This design was run with a modified .lib file in place of the original IHP SG13G2 PDK's. Gate delays, capacitances and power were changed (see the excerpt below), so these are not the results of the original IHP SG13G2. The PDK's .lef, .gds and wire RC files are unchanged.

===== src/rtl/morse_pkg.sv =====
// Shared Morse timing constants and FSM state type, used by both the encoder and decoder sides.
package morse_pkg;

  typedef enum logic [1:0] {IDLE, MARK, SPACE, GAP} state_e;

  localparam logic [2:0] DOT_UNITS        = 3'd1;
  localparam logic [2:0] DASH_UNITS       = 3'd3;
  localparam logic [2:0] ELEM_GAP_UNITS   = 3'd1;
  localparam logic [2:0] LETTER_GAP_UNITS = 3'd3;
  localparam logic [2:0] WORD_GAP_UNITS   = 3'd7;
  localparam logic [2:0] MAX_LEN          = 3'd5;

  function automatic logic [2:0] clamp_len(input logic [2:0] l);
    return (l > MAX_LEN) ? MAX_LEN : l;
  endfunction

endpackage


===== src/rtl/morse_unit_timer.sv =====
// Unit prescaler: counts 0..UNIT_TICKS-1 and flags the last cycle of each Morse unit.
module morse_unit_timer #(
  parameter int unsigned UNIT_TICKS = 10_000_000
) (
  input  logic clk,
  input  logic reset,
  input  logic restart,
  output logic unit_tick
);

  localparam int unsigned CW = $clog2(UNIT_TICKS);
  localparam logic [CW-1:0] LAST = CW'(UNIT_TICKS - 1);

  logic [CW-1:0] cnt_q, cnt_d;

  always_comb begin
    unit_tick = (cnt_q == LAST);
    if (restart || unit_tick) begin
      cnt_d = '0;
    end else begin
      cnt_d = cnt_q + CW'(1);
    end
  end

  always_ff @(posedge clk or posedge reset) begin
    if (reset) begin
      cnt_q <= '0;
    end else begin
      cnt_q <= cnt_d;
    end
  end

endmodule


===== src/rtl/morse_encoder.sv =====
// Morse transmitter: one captured character at a time, keyed out with standard unit timing.
module morse_encoder
  import morse_pkg::*;
#(
  parameter int unsigned UNIT_TICKS = 10_000_000
) (
  input  logic       clk,
  input  logic       reset,
  input  logic       start,
  input  logic [2:0] len,
  input  logic [4:0] pattern,
  input  logic       word_end,
  output logic       key,
  output logic       ready,
  output logic       done
);

  state_e     state_q, state_d;
  logic [4:0] pattern_q, pattern_d;
  logic       word_end_q, word_end_d;
  logic [2:0] elem_q, elem_d;
  logic [2:0] unit_q, unit_d;
  logic       key_q, key_d;
  logic       ready_q, ready_d;
  logic       done_q, done_d;

  logic [2:0] len_c;
  logic [7:0] pat_ext;
  logic       cur_dash;
  logic [2:0] target_units;
  logic       unit_tick;
  logic       state_end;
  logic       restart;

  assign len_c    = clamp_len(len);
  // Widened so any 3-bit element index selects a defined bit.
  assign pat_ext  = {3'b000, pattern_q};
  assign cur_dash = pat_ext[elem_q];

  always_comb begin
    target_units = DOT_UNITS;
    unique case (state_q)
      IDLE:  target_units = DOT_UNITS;
      MARK:  target_units = cur_dash ? DASH_UNITS : DOT_UNITS;
      SPACE: target_units = ELEM_GAP_UNITS;
      GAP:   target_units = word_end_q ? WORD_GAP_UNITS : LETTER_GAP_UNITS;
      default: target_units = DOT_UNITS;
    endcase
  end

  assign state_end = (state_q != IDLE) && unit_tick && (unit_q == target_units - 3'd1);
  // Holding the prescaler cleared in IDLE makes every state start on a full unit.
  assign restart   = (state_q == IDLE) || state_end;

  morse_unit_timer #(
    .UNIT_TICKS(UNIT_TICKS)
  ) u_timer (
    .clk      (clk),
    .reset    (reset),
    .restart  (restart),
    .unit_tick(unit_tick)
  );

  always_comb begin
    state_d    = state_q;
    pattern_d  = pattern_q;
    word_end_d = word_end_q;
    elem_d     = elem_q;
    done_d     = 1'b0;

    if (restart) begin
      unit_d = 3'd0;
    end else if (unit_tick) begin
      unit_d = unit_q + 3'd1;
    end else begin
      unit_d = unit_q;
    end

    unique case (state_q)
      IDLE: begin
        if (start) begin
          pattern_d  = pattern;
          word_end_d = word_end;
          if (len_c != 3'd0) begin
            state_d = MARK;
            elem_d  = len_c - 3'd1;
          end else begin
            state_d = GAP;
            elem_d  = 3'd0;
          end
        end
      end
      MARK: begin
        if (state_end) begin
          if (elem_q != 3'd0) begin
            state_d = SPACE;
            elem_d  = elem_q - 3'd1;
          end else begin
            state_d = GAP;
          end
        end
      end
      SPACE: begin
        if (state_end) begin
          state_d = MARK;
        end
      end
      GAP: begin
        if (state_end) begin
          state_d = IDLE;
          done_d  = 1'b1;
        end
      end
      default: state_d = IDLE;
    endcase

    key_d   = (state_d == MARK);
    ready_d = (state_d == IDLE);
  end

  always_ff @(posedge clk or posedge reset) begin
    if (reset) begin
      state_q    <= IDLE;
      pattern_q  <= 5'd0;
      word_end_q <= 1'b0;
      elem_q     <= 3'd0;
      unit_q     <= 3'd0;
      key_q      <= 1'b0;
      ready_q    <= 1'b1;
      done_q     <= 1'b0;
    end else begin
      state_q    <= state_d;
      pattern_q  <= pattern_d;
      word_end_q <= word_end_d;
      elem_q     <= elem_d;
      unit_q     <= unit_d;
      key_q      <= key_d;
      ready_q    <= ready_d;
      done_q     <= done_d;
    end
  end

  assign key   = key_q;
  assign ready = ready_q;
  assign done  = done_q;

endmodule


===== config.mk =====
export PLATFORM = ihp-sg13g2
export DESIGN_NAME = morse_encoder
export DESIGN_NICKNAME = d
export VERILOG_FILES = /design/src/rtl/morse_pkg.sv /design/src/rtl/morse_unit_timer.sv /design/src/rtl/morse_encoder.sv
export SDC_FILE = /design/constraint.sdc
export NUM_CORES = 1
export LEC_CHECK = 0
export BUFFER_PORTS_ARGS = -buffer_cell sg13g2_buf_2
export CAP_MARGIN = 20
export CORE_MARGIN = 30
export CORE_UTILIZATION = 54
export CTS_CLUSTER_DIAMETER = 80
export DETAILED_ROUTE_END_ITERATION = 12
export HOLD_SLACK_MARGIN = 0.15
export LIB_FILES = /design/modified/sg13g2_stdcell_typ_1p20V_25C.lib
export PLACE_DENSITY = 0.78
export RECOVER_POWER = 100
export SLEW_MARGIN = 5
export SYNTH_ARGS = -nofsm -noshare
export SYNTH_HDL_FRONTEND = slang
export SYNTH_SLANG_ARGS = --single-unit
export TNS_END_PERCENT = 30

===== constraint.sdc =====
create_clock -name clk -period 1.4 [get_ports clk]
set_input_delay 0.07 -clock clk [delete_from_list [all_inputs] [get_ports clk]]
set_output_delay 0.07 -clock clk [all_outputs]
set_load 0.02 [all_outputs]

===== ihp-sg13g2_excerpts/config.mk =====
# From ihp-sg13g2/config.mk (excerpt)
# The design's config.mk overrides what is set with ?=.
export DONT_USE_CELLS += \
sg13g2_lgcp_1 \
sg13g2_sighold \
sg13g2_slgcp_1 \
sg13g2_dfrbp_2
export IO_PLACER_V ?= Metal2
export IO_PLACER_H ?= Metal3
export CORE_MARGIN ?= 17.5
export PLACE_DENSITY ?= 0.65
export MIN_ROUTING_LAYER    ?= Metal2
export MAX_ROUTING_LAYER    ?= Metal5

===== ihp-sg13g2_excerpts/tech.lef =====
# From ihp-sg13g2/lef/sg13g2_tech.lef (excerpt)
LAYER Metal1
  TYPE ROUTING ;
  DIRECTION HORIZONTAL ;
  PITCH 0.42 ;
  WIDTH 0.16 ;
END Metal1
LAYER Metal2
  TYPE ROUTING ;
  DIRECTION VERTICAL ;
  PITCH 0.48 ;
  WIDTH 0.20 ;
END Metal2
LAYER Metal3
  TYPE ROUTING ;
  DIRECTION HORIZONTAL ;
  PITCH 0.42 ;
  WIDTH 0.20 ;
END Metal3
LAYER Metal4
  TYPE ROUTING ;
  DIRECTION VERTICAL ;
  PITCH 0.48 ;
  WIDTH 0.20 ;
END Metal4
LAYER Metal5
  TYPE ROUTING ;
  DIRECTION HORIZONTAL ;
  PITCH 0.42 ;
  WIDTH 0.20 ;
END Metal5
# From ihp-sg13g2/lef/sg13g2_stdcell.lef (excerpt)
SITE CoreSite
  CLASS CORE ;
  SIZE 0.48 BY 3.78 ;
END CoreSite

===== ihp-sg13g2_excerpts/setRC.tcl =====
# From ihp-sg13g2/setRC.tcl (excerpt)
# Resistance in kohm and capacitance in pF, per um of wire. Final timing uses extracted values instead.
set_layer_rc -layer Metal2 -resistance 2.53519E-03 -capacitance 1.69121E-04
set_layer_rc -layer Metal3 -resistance 1.54329E-03 -capacitance 1.82832E-04
set_layer_rc -layer Metal4 -resistance 6.31424E-04 -capacitance 1.66454E-04
set_layer_rc -layer Metal5 -resistance 6.84051E-04 -capacitance 8.57431E-05
set_wire_rc -signal -resistance 2.07259E-03 -capacitance 1.73072E-04
set_wire_rc -clock -resistance 2.48603E-03 -capacitance 1.44812E-04

===== ihp-sg13g2_excerpts/modified/cells.lib =====
/* modified .lib (not the original values) */
/* Excerpt of the modified library that the flow read. It holds, for a selection of cell families,
   the type with the most total area after synthesis. Some cells of the worst setup path after
   layout are included. Some of that path's arcs have their delay table, with only the index points
   near the path's slews and loads. Further tables are examples, with their first few index points
   only. Other cells, attributes and tables are omitted. */
/* /design/modified/sg13g2_stdcell_typ_1p20V_25C.lib (modified) */
library (sg13g2_stdcell_typ_1p20V_25C) {
  delay_model : table_lookup;
  capacitive_load_unit (1,pf);
  leakage_power_unit : "1pW";
  time_unit : "1ns";
  voltage_unit : "1V";
  nom_voltage : 1.2;
  power_lut_template (POWER_7x7ds1) {
    variable_1 : input_transition_time;
    variable_2 : total_output_net_capacitance;
  }
  lu_table_template (TIMING_DELAY_7x7ds1) {
    variable_1 : input_net_transition;
    variable_2 : total_output_net_capacitance;
  }
  power_lut_template (passive_POWER_7x1ds1) {
    variable_1 : input_transition_time;
  }
  cell (sg13g2_a21oi_2) {
    area : 14.5152;
    pin (Y) {
      direction : "output";
      function : "!((A1*A2)+B1)";
      timing () {
        related_pin : "A1";
        timing_sense : negative_unate;
        timing_type : combinational;
        cell_rise (TIMING_DELAY_7x7ds1) {
          index_1 ("0.0966, 0.174, 0.3294");
          index_2 ("0.001, 0.0468");
          values ( \
            "0.0760466, 0.238309", \
            "0.0906707, 0.268964", \
            "0.107563, 0.322846" \
          );
        }
      }
    }
    pin (A1) {
      direction : "input";
      capacitance : 0.00581304;
      rise_capacitance : 0.00575811;
      fall_capacitance : 0.00586796;
    }
    pin (A2) {
      direction : "input";
      capacitance : 0.00608028;
      rise_capacitance : 0.00617136;
      fall_capacitance : 0.0059892;
    }
    pin (B1) {
      direction : "input";
      capacitance : 0.00564011;
      rise_capacitance : 0.00578165;
      fall_capacitance : 0.00549856;
    }
  }
  cell (sg13g2_a221oi_1) {
    area : 14.5152;
    cell_leakage_power : 197.32;
    pin (Y) {
      direction : "output";
      function : "!((A1*A2)+(B1*B2)+C1)";
    }
    pin (A1) {
      direction : "input";
      capacitance : 0.00296655;
      rise_capacitance : 0.00294125;
      fall_capacitance : 0.00299185;
    }
    pin (A2) {
      direction : "input";
      capacitance : 0.00300247;
      rise_capacitance : 0.00305076;
      fall_capacitance : 0.00295419;
    }
    pin (B1) {
      direction : "input";
      capacitance : 0.00292453;
      rise_capacitance : 0.00291621;
      fall_capacitance : 0.00293285;
    }
    pin (B2) {
      direction : "input";
      capacitance : 0.00302059;
      rise_capacitance : 0.00308525;
      fall_capacitance : 0.00295594;
    }
    pin (C1) {
      direction : "input";
      capacitance : 0.0028559;
      rise_capacitance : 0.00293337;
      fall_capacitance : 0.00277843;
    }
  }
  cell (sg13g2_and2_1) {
    area : 9.072;
    pin (X) {
      direction : "output";
      function : "(A*B)";
      timing () {
        related_pin : "B";
        timing_sense : positive_unate;
        timing_type : combinational;
        cell_rise (TIMING_DELAY_7x7ds1) {
          index_1 ("0.0186, 0.0966");
          index_2 ("0.001, 0.0234, 0.039");
          values ( \
            "0.0630693, 0.124339, 0.163134", \
            "0.090586, 0.152558, 0.191403" \
          );
        }
      }
    }
    pin (A) {
      direction : "input";
      capacitance : 0.00231373;
      rise_capacitance : 0.00231538;
      fall_capacitance : 0.00231207;
    }
    pin (B) {
      direction : "input";
      capacitance : 0.00230787;
      rise_capacitance : 0.00235644;
      fall_capacitance : 0.00225929;
    }
  }
  cell (sg13g2_and4_1) {
    area : 14.5152;
    cell_leakage_power : 258.245;
    pin (X) {
      direction : "output";
      function : "(A*B*C*D)";
    }
    pin (A) {
      direction : "input";
      capacitance : 0.00215649;
      rise_capacitance : 0.00214432;
      fall_capacitance : 0.00216866;
    }
    pin (B) {
      direction : "input";
      capacitance : 0.00227117;
      rise_capacitance : 0.00230254;
      fall_capacitance : 0.00223979;
    }
    pin (C) {
      direction : "input";
      capacitance : 0.00226698;
      rise_capacitance : 0.00230682;
      fall_capacitance : 0.00222714;
    }
    pin (D) {
      direction : "input";
      capacitance : 0.00227423;
      rise_capacitance : 0.00232266;
      fall_capacitance : 0.00222579;
    }
  }
  cell (sg13g2_buf_1) {
    area : 7.2576;
    cell_leakage_power : 111.42;
    pin (X) {
      direction : "output";
      function : "A";
    }
    pin (A) {
      direction : "input";
      capacitance : 0.00203705;
      rise_capacitance : 0.00206346;
      fall_capacitance : 0.00201065;
    }
  }
  cell (sg13g2_buf_2) {
    area : 9.072;
    pin (X) {
      direction : "output";
      function : "A";
      timing () {
        related_pin : "A";
        timing_sense : positive_unate;
        timing_type : combinational;
        cell_fall (TIMING_DELAY_7x7ds1) {
          index_1 ("0.0966, 0.174, 0.3294");
          index_2 ("0.001, 0.0468");
          values ( \
            "0.117768, 0.19378", \
            "0.14663, 0.224947", \
            "0.187349, 0.271424" \
          );
        }
      }
    }
    pin (A) {
      direction : "input";
      capacitance : 0.00235733;
      rise_capacitance : 0.0023967;
      fall_capacitance : 0.00231797;
    }
  }
  cell (sg13g2_dfrbpq_1) {
    area : 48.9888;
    cell_leakage_power : 454.359;
    pin (Q) {
      direction : "output";
      function : "IQ";
      timing () {
        related_pin : "CLK";
        timing_sense : non_unate;
        timing_type : rising_edge;
        cell_rise (TIMING_DELAY_7x7ds1) {
          index_1 ("0.0186, 0.0966");
          index_2 ("0.001, 0.0234");
          values ( \
            "0.132865, 0.188323", \
            "0.164801, 0.220747" \
          );
        }
      }
    }
    pin (CLK) {
      direction : "input";
      capacitance : 0.00246502;
      rise_capacitance : 0.00264272;
      fall_capacitance : 0.00225769;
      internal_power () {
        rise_power (passive_POWER_7x1ds1) {
          index_1 ("0.0186, 0.0966, 0.174");
          values ( \
            "0.0104945, 0.0101275, 0.0101526" \
          );
        }
      }
    }
    pin (D) {
      direction : "input";
      capacitance : 0.00126346;
      rise_capacitance : 0.00125448;
      fall_capacitance : 0.00127245;
    }
    pin (RESET_B) {
      direction : "input";
      capacitance : 0.00452713;
      rise_capacitance : 0.00453597;
      fall_capacitance : 0.00451976;
    }
    ff (IQ,IQN) {
      clear : "RESET_B'";
      clocked_on : "CLK";
      next_state : "D";
    }
  }
  cell (sg13g2_inv_1) {
    area : 5.4432;
    cell_leakage_power : 78.754;
    pin (Y) {
      direction : "output";
      function : "!(A)";
      timing () {
        related_pin : "A";
        timing_sense : negative_unate;
        timing_type : combinational;
        cell_rise (TIMING_DELAY_7x7ds1) {
          index_1 ("0.0186, 0.0966");
          index_2 ("0.001, 0.0234, 0.039");
          values ( \
            "0.0246776, 0.101876, 0.153764", \
            "0.0478001, 0.152855, 0.20681" \
          );
        }
      }
    }
    pin (A) {
      direction : "input";
      capacitance : 0.00209324;
      rise_capacitance : 0.00213102;
      fall_capacitance : 0.00205547;
    }
  }
  cell (sg13g2_mux2_1) {
    area : 18.144;
    cell_leakage_power : 251.266;
    pin (X) {
      direction : "output";
      function : "(!S*A0)+(S*A1)";
      timing () {
        related_pin : "A0";
        timing_sense : positive_unate;
        timing_type : combinational;
        cell_rise (TIMING_DELAY_7x7ds1) {
          index_1 ("0.0186, 0.0966, 0.174");
          index_2 ("0.001, 0.0234, 0.039");
          values ( \
            "0.0715415, 0.135491, 0.175688", \
            "0.103701, 0.167952, 0.208236", \
            "0.125585, 0.190644, 0.231058" \
          );
        }
      }
    }
    pin (A0) {
      direction : "input";
      capacitance : 0.00233566;
      rise_capacitance : 0.00237133;
      fall_capacitance : 0.00229999;
    }
    pin (A1) {
      direction : "input";
      capacitance : 0.00242307;
      rise_capacitance : 0.0024586;
      fall_capacitance : 0.00238755;
    }
    pin (S) {
      direction : "input";
      capacitance : 0.00424226;
      rise_capacitance : 0.00428114;
      fall_capacitance : 0.00420339;
    }
  }
  cell (sg13g2_nand2_1) {
    area : 7.2576;
    cell_leakage_power : 87.7452;
    pin (Y) {
      direction : "output";
      function : "!(A*B)";
    }
    pin (A) {
      direction : "input";
      capacitance : 0.00239532;
      rise_capacitance : 0.00242994;
      fall_capacitance : 0.0023607;
    }
    pin (B) {
      direction : "input";
      capacitance : 0.00247184;
      rise_capacitance : 0.0025697;
      fall_capacitance : 0.00237397;
    }
  }
  cell (sg13g2_nand4_1) {
    area : 10.8864;
    pin (Y) {
      direction : "output";
      function : "!(A*B*C*D)";
      timing () {
        related_pin : "D";
        timing_sense : negative_unate;
        timing_type : combinational;
        cell_fall (TIMING_DELAY_7x7ds1) {
          index_1 ("0.0186, 0.0966");
          index_2 ("0.001, 0.0234, 0.039");
          values ( \
            "0.124434, 0.391335, 0.575158", \
            "0.163191, 0.434978, 0.619343" \
          );
        }
      }
    }
    pin (A) {
      direction : "input";
      capacitance : 0.00238295;
      rise_capacitance : 0.00240905;
      fall_capacitance : 0.00235685;
    }
    pin (B) {
      direction : "input";
      capacitance : 0.00249858;
      rise_capacitance : 0.00257879;
      fall_capacitance : 0.00241836;
    }
    pin (C) {
      direction : "input";
      capacitance : 0.00251413;
      rise_capacitance : 0.00260489;
      fall_capacitance : 0.00242337;
    }
    pin (D) {
      direction : "input";
      capacitance : 0.00248945;
      rise_capacitance : 0.00259065;
      fall_capacitance : 0.00238826;
    }
  }
  cell (sg13g2_nor2_1) {
    area : 7.2576;
    cell_leakage_power : 94.5328;
    pin (Y) {
      direction : "output";
      function : "!(A+B)";
      timing () {
        related_pin : "A";
        timing_sense : negative_unate;
        timing_type : combinational;
        cell_rise (TIMING_DELAY_7x7ds1) {
          index_1 ("0.0186, 0.0966, 0.174");
          index_2 ("0.001, 0.0234");
          values ( \
            "0.0360752, 0.148709", \
            "0.0564251, 0.175474", \
            "0.0674825, 0.198829" \
          );
        }
      }
      internal_power () {
        related_pin : "B";
        rise_power (POWER_7x7ds1) {
          index_1 ("0.0186, 0.0966, 0.174");
          index_2 ("0.001, 0.0234, 0.039");
          values ( \
            "0.00244761, 0.00290542, 0.00290816", \
            "0.00235621, 0.00262787, 0.00266679", \
            "0.00252505, 0.00260363, 0.0026245" \
          );
        }
      }
    }
    pin (A) {
      direction : "input";
      capacitance : 0.00228051;
      rise_capacitance : 0.00225914;
      fall_capacitance : 0.00230189;
    }
    pin (B) {
      direction : "input";
      capacitance : 0.00218929;
      rise_capacitance : 0.00224458;
      fall_capacitance : 0.00213401;
    }
  }
  cell (sg13g2_o21ai_1) {
    area : 9.072;
    cell_leakage_power : 101.312;
    pin (Y) {
      direction : "output";
      function : "!((A1+A2)*B1)";
      timing () {
        related_pin : "A1";
        timing_sense : negative_unate;
        timing_type : combinational;
        cell_rise (TIMING_DELAY_7x7ds1) {
          index_1 ("0.0186, 0.0966");
          index_2 ("0.001, 0.0234");
          values ( \
            "0.0661731, 0.221391", \
            "0.0943948, 0.253472" \
          );
        }
      }
    }
    pin (A1) {
      direction : "input";
      capacitance : 0.00330412;
      rise_capacitance : 0.0033949;
      fall_capacitance : 0.00321334;
    }
    pin (A2) {
      direction : "input";
      capacitance : 0.00327379;
      rise_capacitance : 0.00345699;
      fall_capacitance : 0.00309059;
    }
    pin (B1) {
      direction : "input";
      capacitance : 0.00314544;
      rise_capacitance : 0.00323363;
      fall_capacitance : 0.00305725;
    }
  }
  cell (sg13g2_or3_1) {
    area : 12.7008;
    pin (X) {
      direction : "output";
      function : "(A+B+C)";
      timing () {
        related_pin : "C";
        timing_sense : positive_unate;
        timing_type : combinational;
        cell_fall (TIMING_DELAY_7x7ds1) {
          index_1 ("0.0186, 0.0966");
          index_2 ("0.001, 0.0234");
          values ( \
            "0.155443, 0.258557", \
            "0.195001, 0.299013" \
          );
        }
      }
    }
    pin (A) {
      direction : "input";
      capacitance : 0.00228292;
      rise_capacitance : 0.00229223;
      fall_capacitance : 0.00227362;
    }
    pin (B) {
      direction : "input";
      capacitance : 0.00222431;
      rise_capacitance : 0.00225665;
      fall_capacitance : 0.00219197;
    }
    pin (C) {
      direction : "input";
      capacitance : 0.00211471;
      rise_capacitance : 0.00219946;
      fall_capacitance : 0.00202997;
    }
  }
  cell (sg13g2_or4_1) {
    area : 14.5152;
    cell_leakage_power : 134.038;
    pin (X) {
      direction : "output";
      function : "(A+B+C+D)";
      timing () {
        related_pin : "C";
        timing_sense : positive_unate;
        timing_type : combinational;
        cell_fall (TIMING_DELAY_7x7ds1) {
          index_1 ("0.174, 0.3294, 0.6408");
          index_2 ("0.001, 0.0234");
          values ( \
            "0.294259, 0.415881", \
            "0.341175, 0.466911", \
            "0.410159, 0.54368" \
          );
        }
      }
    }
    pin (A) {
      direction : "input";
      capacitance : 0.00227731;
      rise_capacitance : 0.0022889;
      fall_capacitance : 0.00226572;
    }
    pin (B) {
      direction : "input";
      capacitance : 0.00219749;
      rise_capacitance : 0.00222838;
      fall_capacitance : 0.00216661;
    }
    pin (C) {
      direction : "input";
      capacitance : 0.00216866;
      rise_capacitance : 0.00221353;
      fall_capacitance : 0.00212381;
    }
    pin (D) {
      direction : "input";
      capacitance : 0.00209642;
      rise_capacitance : 0.00218818;
      fall_capacitance : 0.00200465;
    }
  }
  cell (sg13g2_xor2_1) {
    area : 14.5152;
    cell_leakage_power : 216.236;
    pin (X) {
      direction : "output";
      function : "(A^B)";
      timing () {
        related_pin : "A";
        timing_sense : non_unate;
        timing_type : combinational;
        cell_rise (TIMING_DELAY_7x7ds1) {
          index_1 ("0.0186, 0.0966");
          index_2 ("0.001, 0.0234, 0.039");
          values ( \
            "0.0681224, 0.221174, 0.325998", \
            "0.101314, 0.25957, 0.364735" \
          );
        }
      }
      internal_power () {
        related_pin : "B";
        rise_power (POWER_7x7ds1) {
          index_1 ("0.0186, 0.0966, 0.174");
          index_2 ("0.001, 0.0234, 0.039");
          values ( \
            "0.010316, 0.00970811, 0.00939386", \
            "0.00930428, 0.00922369, 0.00902066", \
            "0.00907833, 0.00910907, 0.00896007" \
          );
        }
      }
    }
    pin (A) {
      direction : "input";
      capacitance : 0.00453876;
      rise_capacitance : 0.00459278;
      fall_capacitance : 0.00448474;
    }
    pin (B) {
      direction : "input";
      capacitance : 0.00405713;
      rise_capacitance : 0.00412125;
      fall_capacitance : 0.00399302;
    }
  }
}

(results with the modified .lib)
# Word level (Yosys, flattened, before mapping)
# Index checks and enable logic that the tools add are counted.
[word_totals]
register_bits = 41
input_bits = 12
output_inout_bits = 3
word_cells = 62
[classes]
addsub = 5
magnitude_cmp = 2
n_eq_ne = 9
n_mux = 23
n_reduce_logical = 14
[op_table]
columns = ["cell", "n"]
rows = [
  ["adder 24 x 1 -> 24 bit (second input constant)", 1],
  ["equality test 24 bit (second input constant)", 1],
  ["two-way mux 24 bit", 1],
  ["two-way mux 3 bit", 8],
  ["two-way mux 2 bit", 6],
  ["one-hot mux 3 bit (3 select lines)", 1],
  ["subtractor 3 x 1 -> 3 bit (second input constant)", 3],
  ["one-hot mux 2 bit (4 select lines)", 1],
  ["!= test 2 bit (second input constant)", 3],
  ["one-hot mux 3 bit (2 select lines)", 1],
  ["nonzero test 2 bit", 3],
  ["nonzero test 3 bit", 2],
  ["equality test 2 x 1 -> 1 bit (second input constant)", 2],
  ["equality test 2 bit (second input constant)", 2],
  ["zero test 2 bit", 2],
  ["less-than comparator 3 x 4 -> 1 bit (second input constant)", 1],
  ["two-way mux 1 bit", 4],
  ["AND reduction 4 bit", 1],
  ["adder 3 x 1 -> 3 bit (second input constant)", 1],
  ["binary-select mux 1 bit (select 3 bit)", 1],
  ["equality test 3 bit", 1],
  ["greater-than comparator 3 bit (second input constant)", 1],
  ["logical AND 1 bit", 2],
  ["logical OR 1 bit", 2],
  ["2 further kinds", 2],
]

# Longest topological paths before layout
[depth]
ltp_word = 10
ltp_mapped = 8
mapped_depth_nobuf = 6

# Modules after synthesis
# Synthesis repeated with hierarchy kept, for this count alone.
[unflattened]
hier_cells = 234
hier_area_um2 = 4089.4
[modules_own_cells]
columns = ["module", "instances", "cells_per_inst", "area_per_inst_um2", "seq_area_each_um2"]
rows = [
  ["morse_unit_timer", 1, 129, 2327.8, 1175.7],
  ["morse_encoder", 1, 105, 1761.6, 832.8],
]

# Least setup slack after synthesis
# Ideal clock, no wire load.
[synth_path]
kind = "reg2reg"
start = "register u_timer.cnt_q[0]"
end = "register state_q[0]"
setup_time_ns = 0.114
arrival_ns = 1.307
required_time_ns = 1.286
setup_slack_ns = -0.021
stages_incl_launch_ff = 7
path_buffers = 1
synth_period_minus_slack_ns = 1.421
path_cell_list = "dfrbpq_1 -> and4_1 -> nand4_1 -> or4_1 -> buf_4 -> a221oi_1 -> nand3_1"
[synth_between]
elab_chain_len = 5
elab_cells_between_ends = 7
classes_between = "eq/ne (1); mux (4); reduce/logical (2)"
[synth_lines]
columns = ["element", "line", "source"]
rows = [
  ["from (decl)", "morse_unit_timer.sv:14", "logic [CW-1:0] cnt_q, cnt_d;"],
  ["from (signal assigned)", "morse_unit_timer.sv:29", "cnt_q <= cnt_d;"],
  ["equality test 24 bit (*)", "morse_unit_timer.sv:17", "unit_tick = (cnt_q == LAST);"],
  ["logical AND 1 bit (*) (2 in series)", "morse_encoder.sv:51", "assign state_end = (state_q != IDLE) && unit_tick && (unit_q == target_units - 3'd1);"],
  ["two-way mux 2 bit, on equally long branches", "morse_encoder.sv:109, morse_encoder.sv:94, morse_encoder.sv:104", ""],
  ["one-hot mux 2 bit (4 select lines) (*)", "morse_encoder.sv:79", "unique case (state_q)"],
  ["net state_d[0]", "morse_encoder.sv:18", "state_e state_q, state_d;"],
  ["to (signal assigned)", "morse_encoder.sv:132", "state_q <= state_d;"],
  ["to (decl)", "morse_encoder.sv:18", ""],
]
# The timed path passes the listed nets; every way through them passes the cells marked *.
# A chain may end at the register's enable or synchronous reset.

# Final worst setup path
[layout_path]
start = "register u_timer.cnt_q[9]"
end = "register unit_q[0]"
[layout_between]
elab_chain_len = 5
elab_cells_between_ends = 6
classes_between = "eq/ne (1); mux (1); reduce/logical (4)"
[layout_lines]
columns = ["element", "line", "source"]
rows = [
  ["equality test 24 bit (*)", "morse_unit_timer.sv:17", ""],
  ["logical AND 1 bit (2 in series)", "morse_encoder.sv:51", ""],
  ["logical OR 1 bit", "morse_encoder.sv:53", "assign restart = (state_q == IDLE) || state_end;"],
  ["two-way mux 3 bit / nonzero test 2 bit (equally long branches)", "--", ""],
  ["to (signal assigned)", "morse_encoder.sv:136", "unit_q <= unit_d;"],
  ["to (decl)", "morse_encoder.sv:22", "logic [2:0] unit_q, unit_d;"],
]
# Every way passes the cells marked *; elsewhere a longest branch is shown, timed or not.

# Cells and area after synthesis, for the excerpt's cell types
[synth_cells_by_type]
columns = ["cell_type", "n", "area_um2"]
rows = [
  ["dfrbpq_1", 41, 2008.5],
  ["nor2_1", 40, 290.3],
  ["xor2_1", 18, 261.3],
  ["mux2_1", 12, 217.7],
  ["nand2_1", 16, 116.1],
  ["a221oi_1", 7, 101.6],
  ["and4_1", 6, 87.1],
  ["nand4_1", 7, 76.2],
  ["inv_1", 13, 70.8],
  ["and2_1", 6, 54.4],
  ["buf_1", 5, 36.3],
  ["or4_1", 2, 29.0],
  ["o21ai_1", 3, 27.2],
  ["or3_1", 2, 25.4],
  ["buf_2", 1, 9.1],
  ["other types (13)", 49, 533.4],
  ["total", 228, 3944.4],
]

# Slew, load and delay along the final worst setup path
# Loads are pin plus wire capacitance. Wire resistance can move a delay away from a plain table lookup.
[layout_launch]
kind = "reg2reg"
launch_clock_arrival_ns = 0.2705
[layout_path_arcs]
columns = ["cell_type", "pins", "edges", "wire_delay_in_ns", "input_slew_ns", "load_cap_pF", "arc_delay_ns", "out_arrival_ns"]
rows = [
  ["dfrbpq_1", "CLK -> Q", "rise -> rise", 0.0000, 0.0481, 0.0111, 0.1701, 0.4406],
  ["and2_1", "B -> X", "rise -> rise", 0.0001, 0.0463, 0.0107, 0.0993, 0.5400],
  ["nand4_1", "D -> Y", "rise -> fall", 0.0002, 0.0488, 0.0074, 0.2156, 0.7558],
  ["or4_1", "C -> X", "fall -> fall", 0.0000, 0.1839, 0.0126, 0.3602, 1.1160],
  ["buf_2", "A -> X", "fall -> fall", 0.0001, 0.1010, 0.0074, 0.1300, 1.2461],
  ["buf_1", "A -> X", "fall -> fall", 0.0001, 0.0328, 0.0088, 0.0944, 1.3406],
  ["or3_1", "C -> X", "fall -> fall", 0.0001, 0.0440, 0.0150, 0.2325, 1.5732],
  ["a21oi_2", "A1 -> Y", "fall -> rise", 0.0005, 0.0970, 0.0035, 0.0849, 1.6586],
]
[layout_path_end]
arrival_ns = 1.6586
required_time_ns = 1.5681
setup_slack_ns = -0.0905

(results with the modified .lib)
==> impl_metrics.json <==
{
  "grt_max_degree": 9,
  "die_h_um": 145,
  "critical_path.max_stage_delay_ns": 0.36,
  "drive_gt1_share_pct": 19.3,
  "worstMarginPinSlew_ns": 0.248,
  "synth.most_common_cell": "dfrbpq_1",
  "drtIter0Drc": 132,
  "htreeDepth": 3,
  "drv_fanout": 0,
  "cts_buffers": 9,
  "setup_violations": 24,
  "slew_viol_final": 0,
  "avgViaCountPerCell": 5.85,
  "maxCapViolations": 0,
  "cts_buffer_depth": 2,
  "num_io_pins": 15,
  "critPathKind": "flop to flop",
  "holdPathStages": 1,
  "synth_seq_cells": 41,
  "min-delay-start": "pattern_q[2]",
  "p_per_area_nw_per_um2": 454,
  "grt_pass1_vias": 1765,
  "critPathSlowestCell": "or4_1",
  "insertion_delay_ns": 0.27,
  "slew_headroom_pct": 90.1,
  "cts_sinks": 41,
  "syn_area_per_cell_um2": 17.3,
  "peakVddDrop_uv": 4560,
  "worstPathRequired_ns": 1.57,
  "first_pass_iters": 4,
  "synth_area_leader_cell": "dfrbpq_1",
  "tap_cells": 0,
  "wl_per_cell_um": 21.2,
  "clk_transition_reported_paths_ns": 0.05,
  "dp_cells": 273,
  "synth_fp_nets": 240,
  "rsz0062_at_grt": "yes",
  "hold_violations": 0,
  "start_util_pct": 55.8,
  "drc": 0,
  "antenna_cells": 0,
  "routabilityCongestion": 0.486,
  "ys_seq_area_share_pct": 50.9,
  "cts_root_buf": "buf_4",
  "antenna_found_initial": 0,
  "ys_types": 28,
  "fin_ws_ns": -0.0905,
  "die_area_um2": 21200,
  "final_cells": 306,
  "crit_fanout": 3,
  "ant_nets": 0,
  "end_kind": "flop",
  "syn2layout_area_growth_pct": 22.7,
  "cp_data_arrival_time_ns": 1.66,
  "syn_inst": 228,
  "rr_worst_depth": 7,
  "overflow": 0,
  "ys_top_cells_by_area": "dfrbpq_1, nor2_1, xor2_1",
  "row_count": 22,
  "wirelength_mm": 6.49,
  "core_um2": 7070,
  "regToRegStartpoint": "u_timer.cnt_q[9]",
  "synth.top_cells.by_count": "dfrbpq_1, nor2_1, xor2_1",
  "port-buffer-count": 14,
  "hp-class": "flop to flop",
  "violations": "negative setup slack",
  "whs_ns": 0.282,
  "vias": 1790,
  "worst_clock_skew_ns": 0.00550,
  "period_needed_ns": 1.49,
  "post-route-period-util_pct": 106,
  "outcome": "finished with violations",
  "grtUsageTotal_pct": 4.25,
  "die_w_um": 145,
  "synth_top_area_share_pct": 50.9,
  "start_kind": "flop",
  "grt_first_pass_wirelength_mm": 10.4,
  "syn_area_um2": 3940,
  "nets": 313,
  "worstPathCellList": "and2_1 -> nand4_1 -> or4_1 -> buf_2 -> buf_1 -> or3_1 -> a21oi_2",
  "yosysWarnings": 1,
  "place_ws_ns": -0.0337,
  "yosys_most_used_dff": "dfrbpq_1",
  "dpl.hpwl_mm": 4.58,
  "fmax_mhz": 671,
  "p_leak_nw": 150,
  "cts_tree": "built",
  "startpoint": "u_timer.cnt_q[9]"
}
-- logic make-up (layout without fill, tap and decap cells) --
family | Yosys count | after routing | synth area share, %
AOI/OAI and AO/OA | 15 | 15 | 4.60
xor gates and xnor gates | 27 | 27 | 9.94
DFF | 41 | 41 | 50.9
buffers and inverters | 20 | 98 | 3.31
and+or+nand+nor | 113 | 113 | 25.7
muxes | 12 | 12 | 5.52
-- power breakdown --
part | internal [mW] | switching [mW] | total (mW)
registers | 1.47 | 0.00190 | 1.48
logic | 0.0440 | 0.0265 | 0.0705
clock network | 0.408 | 0.244 | 0.653
-- per-stage QoR --
stage	util, %	power, mW	area [um^2]	TNS [ns]
after detailed placement	61.0	1.54	4310	-0.406
after global placement	61.0	1.54	4310	0
after CTS	67.8	2.22	4790	-0.501
after global routing	68.5	2.27	4840	-2.80
after floorplan	-	1.52	3940	0
final	68.5	2.20	4840	-0.398
-- worst paths after layout --
kind	slack [ns]	end
worst max-delay path	-0.09	unit_q[0]
worst min-delay path	0.28	pattern_q[2]
worst max register to register	-0.09	unit_q[0]
worst min register to register	0.28	pattern_q[2]
max in group asynchronous	0.23	key
min in group asynchronous	0.58	u_timer.cnt_q[3]
-- registers in the layout, indices dropped and copies added, names as in the netlist --
name and cells:
done 1, elem_q 3, key 1, pattern_q 5, ready 1, state_q 2
u_timer.cnt_q 24, unit_q 3, word_end_q 1
-- worst max-delay path, delay by kind of cell, from the launching register on --
kind            cells  cell delay, ns
simple gates        4            0.91
buf+inv             2            0.22
flops               1            0.17
compound gates      1            0.08
-- layout make-up --
type,count,area (um^2)
clock buffers,16,194
multi-input cells,167,1880
fillers,344,2230
repair buffers,69,682
flip-flops and latches,41,2010
inverters,13,70.8
-- layout by cell type (no fill, tap or decap), drive strengths merged --
master	instances
a22oi	2
and2	6
xor2	18
and4	6
dfrbpq	41
o21ai	3
nor4	5
nor2b	6
a21oi	2
buf	72
nor2	40
a21o	1
mux2	12
or2	1
nand3	9
nand2b	2
xnor2	9
inv	13
a221oi	7
nand2	16
and3	2
or4	2
or3	2
nor3	9
dlygate4sd3	13
nand4	7
-- metal layers --
layer	GRT usage (%)	wire length (um)
Metal5	0	4
Metal4	0	175
Metal3	6.39	2780
Metal2	11.2	3530
-- timing repair --
action | CTS | global route
hold buffers | 13 | 0
hold endpoints to repair | 14 | 0
gates resized for setup | 13 | 17
setup buffers | 2 | 2
pin swaps | 13 | 12
endpoints found under the setup margin | 20 | 31
Note: power is estimated with default switching activity, not from simulation.
